## src/rtl/ppu_pkg.sv

```systemverilog
// Shared float-format sizes, special-class encoding and scheduler FSM states
// for the float decode scheduler.
package ppu_pkg;

    localparam int FLOAT_EXP_SIZE_64  = 11;
    localparam int FLOAT_MANT_SIZE_64 = 52;
    localparam int FLOAT_EXP_SIZE_32  = 8;
    localparam int FLOAT_MANT_SIZE_32 = 23;

    function automatic int float_exp_size(input int fsize);
        return (fsize == 32) ? FLOAT_EXP_SIZE_32 : FLOAT_EXP_SIZE_64;
    endfunction

    function automatic int float_mant_size(input int fsize);
        return (fsize == 32) ? FLOAT_MANT_SIZE_32 : FLOAT_MANT_SIZE_64;
    endfunction

    typedef enum logic [1:0] {
        SPC_NORMAL = 2'b00,
        SPC_ZERO   = 2'b01,
        SPC_INF    = 2'b10,
        SPC_NAN    = 2'b11
    } float_special_e;

    typedef enum logic [0:0] {
        ST_EMPTY = 1'b0,
        ST_FULL  = 1'b1
    } sched_state_e;

endpackage

```

## src/rtl/float_decode_scheduler_rr_arbiter.sv

```systemverilog
// Round-robin arbiter: combinational one-hot grant starting at rr_ptr,
// pointer advances past the winner on each accept.
module rr_arbiter #(
    parameter int N_REQ = 2,
    localparam int IW   = $clog2(N_REQ)
) (
    input  logic             clk,
    input  logic             rst_n,
    input  logic [N_REQ-1:0] req,
    input  logic             accept,
    output logic [N_REQ-1:0] grant,
    output logic [IW-1:0]    grant_idx,
    output logic             any_req
);

    logic [IW-1:0] rr_ptr_q, rr_ptr_d;
    logic [IW:0]   sum;
    logic [IW-1:0] idx;
    logic          found;

    assign any_req = |req;

    always_comb begin
        grant     = '0;
        grant_idx = '0;
        found     = 1'b0;
        sum       = '0;
        idx       = '0;
        for (int i = 0; i < N_REQ; i++) begin
            sum = {1'b0, rr_ptr_q} + (IW+1)'(i);
            if (sum >= (IW+1)'(N_REQ)) begin
                sum = sum - (IW+1)'(N_REQ);
            end
            idx = sum[IW-1:0];
            if (!found && req[idx]) begin
                found      = 1'b1;
                grant[idx] = 1'b1;
                grant_idx  = idx;
            end
        end
    end

    always_comb begin
        rr_ptr_d = rr_ptr_q;
        if (accept) begin
            rr_ptr_d = (grant_idx == IW'(N_REQ-1)) ? '0 : grant_idx + 1'b1;
        end
    end

    always_ff @(posedge clk or negedge rst_n) begin
        if (!rst_n) begin
            rr_ptr_q <= '0;
        end else begin
            rr_ptr_q <= rr_ptr_d;
        end
    end

endmodule

```

## src/rtl/float_decode_scheduler.sv

```systemverilog
// Time-multiplexed IEEE float decoder shared by N_REQ requesters with a
// one-entry output slot. Define FLOAT_DEC_SPECIAL_EN to add out_special.
module float_decode_scheduler
    import ppu_pkg::*;
#(
    parameter int FSIZE = 64,
    parameter int N_REQ = 2
) (
    input  logic                                    clk,
    input  logic                                    rst_n,
    input  logic [N_REQ-1:0]                        req_valid,
    input  logic [N_REQ*FSIZE-1:0]                  req_bits,
    output logic [N_REQ-1:0]                        req_ready,
    output logic                                    out_valid,
    input  logic                                    out_ready,
    output logic                                    out_sign,
    output logic signed [float_exp_size(FSIZE)-1:0] out_exp,
    output logic [float_mant_size(FSIZE)-1:0]       out_frac,
    output logic [$clog2(N_REQ)-1:0]                out_id
`ifdef FLOAT_DEC_SPECIAL_EN
    ,
    output logic [1:0]                              out_special
`endif
);

    localparam int EXP_W  = float_exp_size(FSIZE);
    localparam int MANT_W = float_mant_size(FSIZE);
    localparam int IW     = $clog2(N_REQ);
    localparam logic [EXP_W-1:0] EXP_BIAS = {1'b0, {(EXP_W-1){1'b1}}};

    sched_state_e              state_q, state_d;
    logic                      slot_free, accept, any_req;
    logic [N_REQ-1:0]          grant;
    logic [IW-1:0]             grant_idx;
    logic [FSIZE-1:0]          sel_bits;
    logic [EXP_W-1:0]          biased_exp;
    logic                      sign_q, sign_d;
    logic signed [EXP_W-1:0]   exp_q, exp_d;
    logic [MANT_W-1:0]         frac_q, frac_d;
    logic [IW-1:0]             id_q, id_d;

    // Slot is free when empty or when the held result leaves this cycle.
    assign slot_free = rst_n && ((state_q == ST_EMPTY) || out_ready);
    assign accept    = slot_free && any_req;
    assign req_ready = slot_free ? grant : '0;

    rr_arbiter #(.N_REQ(N_REQ)) u_arb (
        .clk       (clk),
        .rst_n     (rst_n),
        .req       (req_valid),
        .accept    (accept),
        .grant     (grant),
        .grant_idx (grant_idx),
        .any_req   (any_req)
    );

    always_comb begin
        sel_bits = '0;
        for (int i = 0; i < N_REQ; i++) begin
            if (grant[i]) begin
                sel_bits = req_bits[i*FSIZE +: FSIZE];
            end
        end
    end

    assign biased_exp = sel_bits[FSIZE-2 -: EXP_W];

    always_comb begin
        state_d = state_q;
        sign_d  = sign_q;
        exp_d   = exp_q;
        frac_d  = frac_q;
        id_d    = id_q;
        if (state_q == ST_EMPTY) begin
            if (accept) state_d = ST_FULL;
        end else begin
            if (out_ready && !accept) state_d = ST_EMPTY;
        end
        // Subnormals intentionally use the same unbiasing, no normalisation.
        if (accept) begin
            sign_d = sel_bits[FSIZE-1];
            exp_d  = signed'(biased_exp - EXP_BIAS);
            frac_d = sel_bits[MANT_W-1:0];
            id_d   = grant_idx;
        end
    end

    always_ff @(posedge clk or negedge rst_n) begin
        if (!rst_n) begin
            state_q <= ST_EMPTY;
            sign_q  <= 1'b0;
            exp_q   <= '0;
            frac_q  <= '0;
            id_q    <= '0;
        end else begin
            state_q <= state_d;
            sign_q  <= sign_d;
            exp_q   <= exp_d;
            frac_q  <= frac_d;
            id_q    <= id_d;
        end
    end

    assign out_valid = (state_q == ST_FULL);
    assign out_sign  = sign_q;
    assign out_exp   = exp_q;
    assign out_frac  = frac_q;
    assign out_id    = id_q;

`ifdef FLOAT_DEC_SPECIAL_EN
    float_special_e special_q, special_d;

    always_comb begin
        special_d = special_q;
        if (accept) begin
            if (biased_exp == '0) begin
                special_d = SPC_ZERO;
            end else if (biased_exp == '1) begin
                special_d = (sel_bits[MANT_W-1:0] == '0) ? SPC_INF : SPC_NAN;
            end else begin
                special_d = SPC_NORMAL;
            end
        end
    end

    always_ff @(posedge clk or negedge rst_n) begin
        if (!rst_n) begin
            special_q <= SPC_NORMAL;
        end else begin
            special_q <= special_d;
        end
    end

    assign out_special = special_q;
`endif

endmodule

```

## config.mk

```make
export PLATFORM = ihp-sg13g2
export DESIGN_NAME = float_decode_scheduler
export DESIGN_NICKNAME = d
export VERILOG_FILES = /design/src/rtl/ppu_pkg.sv /design/src/rtl/float_decode_scheduler_rr_arbiter.sv /design/src/rtl/float_decode_scheduler.sv
export SDC_FILE = /design/constraint.sdc
export NUM_CORES = 1
export LEC_CHECK = 0
export ABC_AREA = 1
export BUFFER_PORTS_ARGS = -buffer_cell sg13g2_buf_4
export CORE_ASPECT_RATIO = 0.8
export CORE_UTILIZATION = 46
export DETAILED_ROUTE_END_ITERATION = 6
export GPL_TIMING_DRIVEN = 0
export PLACE_DENSITY = 0.82
export RECOVER_POWER = 100
export SLEW_MARGIN = 20
export SYNTH_ARGS = -nofsm -noshare
export SYNTH_HDL_FRONTEND = slang
export SYNTH_HIERARCHICAL = 1
export SYNTH_SLANG_ARGS = --single-unit
```

## constraint.sdc

```tcl
create_clock -name clk -period 2 [get_ports clk]
set_input_delay 0.2 -clock clk [delete_from_list [all_inputs] [get_ports clk]]
set_output_delay 0.2 -clock clk [all_outputs]
set_load 0.05 [all_outputs]
```

Word-level counts from Yosys, hierarchy flattened

Index checks and enable logic that the tools add are counted.

$add $sub $neg: 5
Order comparisons: 6
Muxes and demuxes: 22
Bitwise operators: 2
Reduce and logical (&&, ||, !) cells: 10

Operators by type and width:

| operator                 | number |
|---|---|
| $mux W64                 | 2 |
| $mux W1                  | 15 |
| $sub A11 B10 Y11 const B | 1 |
| $logic_and A1 B1 Y1      | 6 |
| $mux W2                  | 3 |
| $lt A1 B2 Y1 const B     | 2 |
| $add A1 B1 Y2 const B    | 1 |
| $demux W1 S1             | 2 |
| $ge A1 B1 Y1 const B     | 2 |
| $ge A1 B2 Y1 const B     | 1 |
| $ge A2 B2 Y1 const B     | 1 |
| $logic_not A1 Y1         | 2 |
| $or A2 B2 Y2             | 1 |
| $reduce_or A2 Y1         | 1 |
| $sub A1 B1 Y1 const B    | 2 |
| $add A1 B1 Y1 const B    | 1 |
| $logic_or A1 B1 Y1       | 1 |
| $not A1 Y1               | 1 |

Bits in registers: 67
Input port bits: 133
Output and inout bits: 68
Logic and storage cells: 51

Logic depth before layout (Yosys ltp)

Gate-level depths: netlist (run 1).

Depth after elaboration: 12
Mapped depth: 16

Hierarchy

Netlist (run 1), hierarchy kept.

By module, submodules not included:

| module                 | instances | cells an instance | area each (um^2) |
|---|---|---|---|
| float_decode_scheduler | 1         | 334               | 5615.2 |
| rr_arbiter             | 1         | 11                | 139.7 |

Least setup slack after synthesis (run 1)

No wires, ideal clock.

Kind: input-to-reg
Start point: input port req_valid[0]
End point: register exp_q[10], in the netlist out_exp[10]
Library setup time: 118 ps
Arrival time: 1423 ps
Setup slack: 459 ps
Cell stages on the path: 16
Buffers on the path: 2
Cells stage by stage: inv_4 > nand2_2 > nand2_1 > buf_1 > buf_8 > inv_4 > nand3_1 > nand2_1 > nand2_1 > nor3_2 > nand4_1 > nor3_2 > nand2_1 > nand2_1 > nand3_1 > nand2_1

RTL lines:

| item                                        | line                                    | text |
|---|---|---|
| from (decl)                                 | float_decode_scheduler.sv:11            | `input logic [N_REQ-1:0] req_valid,` |
| $mux W1 (not written as such) (2 in series) | float_decode_scheduler_rr_arbiter.sv:35 | `if (!found && req[idx]) begin` |
| $mux W1                                     | float_decode_scheduler_rr_arbiter.sv:35 |  |
| $logic_not A1 Y1                            | float_decode_scheduler_rr_arbiter.sv:35 |  |
| $logic_and A1 B1 Y1                         | float_decode_scheduler_rr_arbiter.sv:35 |  |
| $mux W2 *                                   | float_decode_scheduler_rr_arbiter.sv:35 |  |
| named net grant[1]                          | float_decode_scheduler.sv:33            | `logic [N_REQ-1:0] grant;` |
| $mux W64 *                                  | float_decode_scheduler.sv:60            | `if (grant[i]) begin` |
| $sub A11 B10 Y11 *                          | float_decode_scheduler.sv:82            | `exp_d = signed'(biased_exp - EXP_BIAS);` |
| to (signal assigned)                        | float_decode_scheduler.sv:98            | `exp_q <= exp_d;` |
| to (decl)                                   | float_decode_scheduler.sv:38            | `logic signed [EXP_W-1:0] exp_q, exp_d;` |

The timed path passes the listed nets; every way through them passes the cells marked *. The select of a mux whose other input is x is not followed.
A chain may end at the register's enable or synchronous reset.

Worst setup path after layout (run 1)

Start point: register u_arb.rr_ptr_q
End point: register exp_q[10], in the netlist out_exp[10]

RTL lines:

| item                                                                 | line                                                                             | text |
|---|---|---|
| from (decl)                                                          | float_decode_scheduler_rr_arbiter.sv:16                                          | `logic [IW-1:0] rr_ptr_q, rr_ptr_d;` |
| from (signal assigned)                                               | float_decode_scheduler_rr_arbiter.sv:54                                          | `rr_ptr_q <= rr_ptr_d;` |
| $add A1 B1 Y2, or another cell as far along                          | float_decode_scheduler_rr_arbiter.sv:30                                          | `sum = {1'b0, rr_ptr_q} + (IW+1)'(i);` |
| $ge A2 B2 Y1, or another cell as far along                           | float_decode_scheduler_rr_arbiter.sv:31                                          | `if (sum >= (IW+1)'(N_REQ)) begin` |
| $mux W1, or another cell as far along                                | float_decode_scheduler_rr_arbiter.sv:31                                          |  |
| $lt A1 B2 Y1 (not written as such), or another cell as far along     | float_decode_scheduler_rr_arbiter.sv:37                                          | `grant[idx] = 1'b1;` |
| $logic_and A1 B1 Y1 (not written as such) or $mux W1 (tied branches) | float_decode_scheduler_rr_arbiter.sv:37                                          |  |
| $mux W1 (not written as such) or $demux W1 S1 (tied branches)        | float_decode_scheduler_rr_arbiter.sv:37                                          |  |
| $demux W1 S1 or $mux W2 (tied branches)                              | float_decode_scheduler_rr_arbiter.sv:37, float_decode_scheduler_rr_arbiter.sv:35 |  |
| $or A2 B2 Y2 (no source line)                                        | -                                                                                |  |
| $mux W2 *                                                            | float_decode_scheduler_rr_arbiter.sv:35                                          |  |
| named net grant[1]                                                   | float_decode_scheduler.sv:33                                                     |  |
| $mux W64 *                                                           | float_decode_scheduler.sv:60                                                     |  |
| $sub A11 B10 Y11 *                                                   | float_decode_scheduler.sv:82                                                     |  |

Marks and branches as above.

==> results.sh, run 1 <==
export IMPL_final_nets=741
export IMPL_numCtsBuffers=17
export IMPL_final_cells=619
export IMPL_areaGrowthSynthToFinish_pct=55.7
export IMPL_cts_tree="done"
export IMPL_num_tap_cells=0
export IMPL_grt_max_degree=17
export IMPL_ant_nets=0
export IMPL_fin_ws_ps=113
export IMPL_crit_fanout=8
export IMPL_yosysTopAreaCell="dfrbpq_1"
export IMPL_hold_path_class="primary input to flip-flop"
export IMPL_clockBufferDepth=2
export IMPL_pre_cts_slack_ps=-275
export IMPL_powerDensity_nw_per_um2=495
export IMPL_synth_cell_types=20
export IMPL_post_place_cells=584
export IMPL_place_hpwl_um=15200
export IMPL_portBuffers=200
export IMPL_drc=0
export IMPL_setup_viol=0
export IMPL_first_pass_iters=4
export IMPL_cts_sinks=67
export IMPL_synth_main_ff_cell="dfrbpq_1"
export IMPL_dieArea_um2=21600
export IMPL_synthTopCellsByArea="dfrbpq_1 57%, a22oi_1 11%, a21oi_1 10%, nor2_1 8.1%, buf_1 3.5%"
export IMPL_drt_iter0_drc=173
export IMPL_coreArea_um2=12300
export IMPL_yosysMostFrequentCell="dfrbpq_1"
export IMPL_io_pins=201
export IMPL_diodes=0
export IMPL_start_util_pct=46.9
export IMPL_ys_ff_latch=67
export IMPL_hp_start="req_bits[34]"
export IMPL_hold_violations=0
export IMPL_place_area_um2=8940
export IMPL_routed_via_count=3590
export IMPL_track_usage_pct=11.2
export IMPL_synthTopCellsByCount="67 x dfrbpq_1, 64 x a21oi_1, 64 x nor2_1"
export IMPL_cts_htree_levels=4
export IMPL_critical_path_startpoint="u_arb/rr_ptr_q"
export IMPL_die_x_um=160
export IMPL_syn_nets=478
export IMPL_slew_violations=0
export IMPL_design_area_um2=8960
export IMPL_die_h_um=135
export IMPL_yosysWarnings=4
export IMPL_finClkSkew_ps=3.98
export IMPL_fillers=566
export IMPL_startpoint_type="flip-flop"
export IMPL_end_kind="flip-flop"
export IMPL_syn_area_per_cell_um2=16.7
export IMPL_synth_area_um2=5760
export IMPL_finalCritPeriodShare_pct=94.3
export IMPL_critical_path_class="flip-flop to flip-flop"
export IMPL_run_status="finished, violations left"
export IMPL_cts_root_buf="buf_4"
export IMPL_drive_gt1_share_pct=26.2
export IMPL_crit_required_ps=2220
export IMPL_wl_um=18200
export IMPL_grt_pass1_vias=3673
export IMPL_grt_pass1_wl_um=26600
export IMPL_power_leakage_nw=281
export IMPL_clk_pin_slew_ps=30
export IMPL_seq_area_um2=3280
export IMPL_antenna_found_initial=0
export IMPL_setup_tns_ps=0
export IMPL_globalplace_congestion=0.568
export IMPL_yosys_area_top_type_share_pct=57.0
export IMPL_vias_per_cell=5.80
export IMPL_yosysSeqAreaShare_pct=57.0
export IMPL_fin_hold_ws_ps=82.9
export IMPL_worst_pin_slew_ps=254
export IMPL_relSlewSlack_pct=89.9
export IMPL_gr_total_overflow=0
export IMPL_violations="max-fanout violations"
export IMPL_multiInputGateArea_um2=2160
export IMPL_ir_worst_vdd_mv=7.06
export IMPL_clock_fmax_ghz=0.530
export IMPL_arrival_ps=2110
export IMPL_row_count=26
export IMPL_wl_per_cell_um=29.4
export IMPL_drv_cap=0
export IMPL_drv_fanout=1
export IMPL_r2r_start="u_arb/rr_ptr_q"
export IMPL_clk_latency_ps=340
export IMPL_period_minus_slack_ps=1890
export IMPL_synth_cells=345
## through the flow
stage / utilization, % / power [mW]
finish: 73.1 / 4.44
detailed placement: 72.9 / 3.63
global placement: 70.6 / 3.56
floorplan: - / 2.96
CTS: 76.8 / 4.64
global route: 73.1 / 4.62
## sequential cells by signal, indices dropped and copies added (netlist names)
signal,flops
out_frac,52
out_exp,11
out_id,1
out_sign,1
out_valid,1
u_arb/rr_ptr_q,1
## what timing repair did
item,CTS,global route
resized for setup,0,4
hold endpoints to repair,0,1
setup buffers,2,2
hold buffers,0,1
pin swaps,1,2
endpoints found under the setup margin,1,55
## cell type report
class | count | share of cell area [%]
sequential | 67 | 36.6
multi-input combinational | 235 | 24.1
inverter | 14 | 0.971
buffer | 29 | 2.53
timing repair buffer | 244 | 30.6
clock inverter | 13 | 0.789
clock buffer | 17 | 4.37
## cell usage in the layout (no fill, tap or decap)
master,n
buf_4,133
a21oi_1,64
buf_2,4
nor2b_1,1
nand2b_1,4
nand2_2,2
o21ai_1,8
nand4_1,1
dfrbpq_1,67
nor2_2,1
nor3_2,2
buf_8,17
a22oi_1,58
dlygate4sd3_1,1
mux2_1,1
nand3_1,6
inv_4,2
xnor2_1,6
buf_1,135
inv_1,25
nor2_1,64
a21oi_2,1
nand2_1,16
## where the power goes
part | internal (mW) | switching (mW)
clock network | 0.622 | 0.396
registers | 2.13 | 0.0861
logic | 0.364 | 0.841
total | 3.12 | 1.32
## per-layer routing
layer	GRT usage [%]	wire length (um)	share of wire [%]	vias up
Metal1	-	-	-	1812
Metal2	28.4	9710	53	1681
Metal3	17.6	7970	44	95
Metal4	0.502	517	2.8	2
Metal5	0	21	0.12	-
## critical path, cell delays in order (launching register included)
cell and delay [ps]:
dfrbpq_1 200, nand2_2 40, nand2_1 60, buf_1 90
buf_8 80, buf_2 120, inv_4 50, nand3_1 80
nand2_1 120, nand2_1 130, nor3_2 150, nand4_1 160
buf_1 120, nor3_2 140, nand2_1 80, nand2_1 40
nand3_1 60, nand2_1 40
## cell families after synthesis
kind of cell | after synthesis | share of synthesized area [%]
flip-flops | 67 | 57.0
AO/OA/AOI/OAI | 131 | 22.5
AND/OR/NAND/NOR | 97 | 13.1
buffers and inverters | 43 | 5.45
XOR/XNOR | 6 | 1.51
multiplexers | 1 | 0.315
## worst paths after layout
check	end	slack (ps)	cells after the start
setup reg to reg	out_exp[10]	110	17
setup / recovery	out_exp[10]	110	17
min in group asynchronous	out_frac[46]	340	3
hold / removal	out_frac[34]	80	3
max in group asynchronous	out_frac[9]	1280	4
hold reg to reg	out_exp[10]	300	2
Note: power is estimated with default switching activity, not from simulation.
==> inputs of run 2 (changes only) <==
Settings changed: CORE_UTILIZATION 46 to 42, PLACE_DENSITY 0.82 to 0.76.
==> run 2 against run 1 <==
  * The flow still finishes with violations (max-fanout violations)
  * Clock power about the same
  * Final cell count decreased by 0.48%
  * Setup slack improved by 29 ps
  * Register-to-register slack improved by 30 ps
  * Sequential cell count unchanged
  * First-iteration DRC count increased by 5.8%
  * Critical path type unchanged
  * Highest routed layer is now Metal4
==> results.sh, run 2 (same netlist as run 1, synthesis figures left out) <==
export IMPL_run_status="finished, violations left"
export IMPL_violations="max-fanout violations"
export IMPL_post_place_cells=583
export IMPL_largest_reg_flops=52
export IMPL_wl_metal3_um=8080
export IMPL_globalplace_congestion=0.596
export IMPL_vias_per_cell=5.68
export IMPL_slew_violations=0
export IMPL_powerDensity_nw_per_um2=495
export IMPL_dieArea_um2=23200
export IMPL_cts_tree="done"
export IMPL_hold_path_depth=3
export IMPL_layout_common_cells="134 x buf_4, 130 x buf_1, 67 x dfrbpq_1, 64 x nor2_1, 64 x a21oi_1"
export IMPL_drt_iter0_drc=183
export IMPL_rsz0062_at_grt="false"
export IMPL_diodes=0
export IMPL_drive_gt1_share_pct=26.6
export IMPL_ir_worst_vdd_mv=10.1
export IMPL_finalCritPeriodShare_pct=92.9
export IMPL_ant_nets=0
export IMPL_finClkSkew_ps=2.79
export IMPL_drc=0
export IMPL_place_hpwl_um=15100
export IMPL_hold_path_class="primary input to flip-flop"
export IMPL_period_minus_slack_ps=1860
export IMPL_p_total_mw=4.43
export IMPL_startpoint_type="flip-flop"
export IMPL_r2r_start="u_arb/rr_ptr_q"
export IMPL_die_x_um=166
export IMPL_die_h_um=140
export IMPL_end_kind="flip-flop"
export IMPL_first_pass_iters=4
export IMPL_coreArea_um2=13300
export IMPL_clock_fmax_ghz=0.538
export IMPL_slowest_delay_ps=200
export IMPL_cts_root_buf="buf_4"
export IMPL_track_usage_pct=10.4
export IMPL_antenna_found_initial=0
export IMPL_final_nets=738
export IMPL_portBuffers=200
export IMPL_layout_commonest_cell="buf_4"
export IMPL_hp_start="req_bits[46]"
export IMPL_io_pins=201
export IMPL_routed_via_count=3496
export IMPL_num_tap_cells=0
export IMPL_critical_path_class="flip-flop to flip-flop"
export IMPL_crit_chain="nand2_1 > nand2_1 > buf_1 > buf_8 > buf_2 > nor2_2 > a21oi_1 > nor3_2 > nand4_1 > buf_4 > nor3_2 > nand2_1 > nand2_1 > nand3_1 > nand2_1"
export IMPL_arrival_ps=2070
export IMPL_grt_pass1_wl_um=26500
export IMPL_grt_max_degree=17
export IMPL_pre_cts_slack_ps=-386
export IMPL_crit_required_ps=2210
export IMPL_clockBufferDepth=2
export IMPL_relSlewSlack_pct=90.2
export IMPL_wl_um=17800
export IMPL_crit_fanout=8
export IMPL_wl_per_cell_um=28.9
export IMPL_wirelength_metal2_um=9410
export IMPL_cts_sinks=67
export IMPL_numCtsBuffers=17
export IMPL_hold_violations=0
export IMPL_cts_htree_levels=4
export IMPL_setup_viol=0
export IMPL_clk_latency_ps=330
export IMPL_dr_max_layer_used="Metal4"
export IMPL_drv_cap=0
export IMPL_areaGrowthSynthToFinish_pct=55.5
export IMPL_final_cells=616
export IMPL_reg2reg_depth=15
export IMPL_power_leakage_nw=342
export IMPL_fin_ws_ps=142
export IMPL_start_util_pct=43.2
export IMPL_critPathSlowestCell="dfrbpq_1"
export IMPL_drv_fanout=1
export IMPL_clk_pin_slew_ps=30
export IMPL_worst_pin_slew_ps=246
export IMPL_worst_r2r_endpoint="out_exp[10]"
export IMPL_crit_top_cell="nand2_1"
export IMPL_metal4_length_um=311
export IMPL_fin_hold_ws_ps=94.5
export IMPL_grt_pass1_vias=3731
export IMPL_reg2reg_setup_slack_ps=140
export IMPL_gr_total_overflow=0
export IMPL_hold_end="out_frac[46]"
export IMPL_row_count=27
-- run 2: cell types whose count changed in the layout (fill, tap and decap cells not counted) --
cell   delta
buf_1     -5
buf_2     +1
buf_4     +1
-- run 2: timing repair --
item	in CTS	in global routing
gates resized for setup	1	6
hold endpoints to repair	0	1
pin swaps	1	1
hold buffers	0	1
setup buffers	1	1
setup endpoints to repair	9	46
-- run 2: power breakdown --
part	internal, mW	switching, mW	total (mW)
Combinational	0.364	0.834	1.20
Sequential	2.13	0.0850	2.22
Clock	0.621	0.392	1.01
-- run 2: worst max path at each step --
stage	startpoint	end	slack (ps)	depth (start not counted)
after global placement	req_valid[0]	out_exp[10]	150	17
after detailed placement	rst_n	out_exp[8]	-390	14
final	u_arb/rr_ptr_q	out_exp[10]	140	15
after global routing	u_arb/rr_ptr_q	out_exp[10]	20	15
after floorplan	req_valid[0]	out_exp[10]	460	16
after CTS	rst_n	out_exp[8]	40	14
-- run 2: area by class of cell --
cell class | instances | area (um^2)
Fill cell | 676 | 4370
Buffer | 29 | 227
Clock inverter | 13 | 70.8
Multi-Input combinational cell | 235 | 2160
Clock buffer | 17 | 392
Timing Repair Buffer | 241 | 2730
Sequential cell | 67 | 3280
Inverter | 14 | 87.1
-- run 2: layer usage --
metal	vias to the layer above	GRT usage [%]
Metal1	1801	-
Metal3	56	17.1
Metal2	1639	25.3
Metal5	-	0
Metal4	0	0
-- run 2: worst max-delay path, delay by kind of cell, from the launching register on --
| family | cells | cell delay, ps |
|---|---|---|
| DFF | 1 | 200 |
| buffers and inverters | 4 | 400 |
| and+or+nand+nor | 10 | 970 |
| AOI/OAI and AO/OA | 1 | 160 |
-- run 2: stage by stage --
stage / utilization [%] / instance area (um^2) / TNS, ps
3_3_place_gp: 65.0 / 8660 / 0
5_1_grt: 67.2 / 8950 / 0
2_1_floorplan: - / 5760 / 0
3_5_place_dp: 67.1 / 8940 / -15580
6_report: 67.2 / 8950 / 0
4_1_cts: 70.7 / 9410 / 0
==> inputs of run 3 (changes only) <==
Settings changed: GPL_ROUTABILITY_DRIVEN set to 0, SYNTH_HIERARCHICAL 1 to not set.
Clock period 2 ns to 2.2 ns, I/O delays scaled along.
==> run 3 against run 2 <==
  * The run still ends with max-fanout violations unresolved
  * Clock skew increased by 1.7 ps
  * Count of clock-buffer cells in the layout unchanged
  * Non-clock buffer count is 6 lower
  * Total power down 12%
  * Sequential cell count stayed put
  * Via count down 1.6%
==> results.sh, run 3 <==
export IMPL_clk_pin_slew_ps=30
export IMPL_hold_violations=0
export IMPL_finClkSkew_ps=4.47
export IMPL_crit_top_cell="buf_1"
export IMPL_holdBufCountCts=0
export IMPL_gr_total_overflow=0
export IMPL_diodes=0
export IMPL_ir_worst_vdd_mv=5.06
export IMPL_clock_fmax_ghz=0.501
export IMPL_track_usage_pct=10.3
export IMPL_place_hpwl_um=14800
export IMPL_cts_tree="done"
export IMPL_row_count=27
export IMPL_numCtsBuffers=17
export IMPL_syn_area_per_cell_um2=16.7
export IMPL_clockPowerShare_pct=23.6
export IMPL_cts_sinks=67
export IMPL_coreArea_um2=13200
export IMPL_combPwrFrac_pct=25.5
export IMPL_synth_cell_types=18
export IMPL_critPathSlowestCell="buf_1"
export IMPL_startpoint_type="primary input"
export IMPL_violations="max-fanout violations"
export IMPL_vias_per_cell=5.66
export IMPL_synthTopCellsByArea="dfrbpq_1 58%, a22oi_1 11%, a21oi_1 9.9%, nor2_1 7.7%, buf_1 3.3%"
export IMPL_ys_ff_latch=67
export IMPL_ant_nets=0
export IMPL_relSlewSlack_pct=88.0
export IMPL_critical_path_class="primary input to flip-flop"
export IMPL_dieArea_um2=23000
export IMPL_setup_tns_ps=0
export IMPL_yosysTopAreaCell="dfrbpq_1"
export IMPL_crit_required_ps=2410
export IMPL_clk_latency_ps=340
export IMPL_synth_main_ff_cell="dfrbpq_1"
export IMPL_slew_violations=0
export IMPL_rsz0062_at_grt="false"
export IMPL_cts_resized_gates=0
export IMPL_postCtsSetupBuffers=0
export IMPL_finalCritPeriodShare_pct=90.8
export IMPL_yosys_area_top_type_share_pct=57.7
export IMPL_wl_um=17500
export IMPL_portBuffers=200
export IMPL_yosysMostFrequentCell="dfrbpq_1"
export IMPL_largest_reg_flops=52
export IMPL_io_pins=201
export IMPL_slowest_delay_ps=240
export IMPL_synthTopCellsByCount="67 x dfrbpq_1, 62 x a21oi_1, 60 x nor2_1"
export IMPL_period_minus_slack_ps=2000
export IMPL_areaGrowthSynthToFinish_pct=55.2
export IMPL_num_tap_cells=0
export IMPL_routed_via_count=3441
export IMPL_arrival_ps=2210
export IMPL_syn_nets=473
export IMPL_drt_iter0_drc=183
export IMPL_hold_path_depth=2
export IMPL_yosysSeqAreaShare_pct=57.7
export IMPL_setup_viol=0
export IMPL_run_status="finished, violations left"
export IMPL_start_util_pct=43.0
export IMPL_layout_commonest_cell="buf_4"
export IMPL_drv_fanout=1
export IMPL_drc=0
export IMPL_switchingPower_mw=1.13
export IMPL_internal_power_mw=2.79
export IMPL_clockBufferDepth=2
export IMPL_first_pass_iters=4
export IMPL_hold_path_class="primary input to flip-flop"
export IMPL_p_sw_share_pct=28.9
export IMPL_die_x_um=165
export IMPL_grt_pass1_vias=3752
export IMPL_crit_fanout=8
export IMPL_drive_gt1_share_pct=25.5
export IMPL_wl_per_cell_um=28.9
export IMPL_layout_common_cells="133 x buf_4, 132 x buf_1, 67 x dfrbpq_1, 63 x a21oi_1, 60 x nor2_1"
export IMPL_grt_max_degree=17
export IMPL_cts_htree_levels=4
export IMPL_cts_root_buf="buf_4"
export IMPL_powerDensity_nw_per_um2=444
export IMPL_grt_pass1_wl_um=26200
export IMPL_die_h_um=139
export IMPL_yosysWarnings=1
export IMPL_synth_area_um2=5690
export IMPL_antenna_found_initial=0
export IMPL_crit_chain="buf_4 > buf_1 > buf_1 > buf_1 > o21ai_1 > a21oi_1 > buf_1 > buf_1 > buf_1 > buf_1 > buf_1 > buf_1 > a21oi_1"
export IMPL_worst_pin_slew_ps=300
export IMPL_reg2reg_depth=11
export IMPL_drv_cap=0
export IMPL_final_nets=730
export IMPL_end_kind="flip-flop"
export IMPL_seqPwrFrac_pct=50.9
export IMPL_power_leakage_nw=341
export IMPL_fin_hold_ws_ps=47.8
export IMPL_synth_cells=340
==> run 3: area by class of cell <==
cell class | count | area, um^2
plain buffers | 26 | 189
flip-flops and latches | 67 | 3280
clock inverters | 13 | 70.8
fillers | 685 | 4400
inverters | 15 | 83.5
repair buffers | 238 | 2690
clock buffers | 17 | 392
multi-input cells | 232 | 2130
==> run 3: worst paths after layout <==
check                               start           end  slack [ps]
min in group asynchronous           rst_n  out_frac[16]         420
max reg2reg                u_arb.rr_ptr_q   out_exp[10]         430
min                             out_ready     out_valid          50
min reg2reg                    out_exp[5]    out_exp[5]         300
max in group asynchronous           rst_n  out_frac[31]        1220
max                                 rst_n   out_frac[7]         200
==> run 3: kinds of logic after synthesis <==
group,after synthesis,synth area share [%]
DFF,67,57.7
buffers and inverters,41,4.82
AOI/OAI and AO/OA,134,23.5
and+or+nand+nor,94,13.0
xor gates and xnor gates,4,1.02
==> run 3: power groups by stage <==
stage	sequential, mW	combinational, mW	clock (mW)
2_1_floorplan	2.39	0.225	0
3_3_place_gp	2.01	1.12	0
3_5_place_dp	2.02	1.16	0
4_1_cts	2.01	1.16	0.936
5_1_grt	2.01	1.07	0.995
6_report	1.99	1.00	0.925
==> run 3: per-layer routing <==
layer,track usage [%],wire [um],vias to the layer above
Metal5,0,0,-
Metal1,-,-,1796
Metal2,24.6,9200,1615
Metal3,17.1,8140,30
Metal4,0,206,0
==> run 3: worst max-delay path: cells and delay by family <==
family	cells	cell delay, ps
compound gates	3	360
buf+inv	10	1630
==> run 3: stage by stage <==
step                power [mW]  setup slack [ps]  cells  util (%)  instance area (um^2)
floorplan                 2.61               861    340         -                  5690
global placement          3.13               280    540      65.0                  8590
detailed placement        3.18              -171    578      67.1                  8870
CTS                       4.11               184    608      70.5                  9330
global route              4.08              14.4    608      66.8                  8830
finish                    3.92               202    608      66.8                  8830
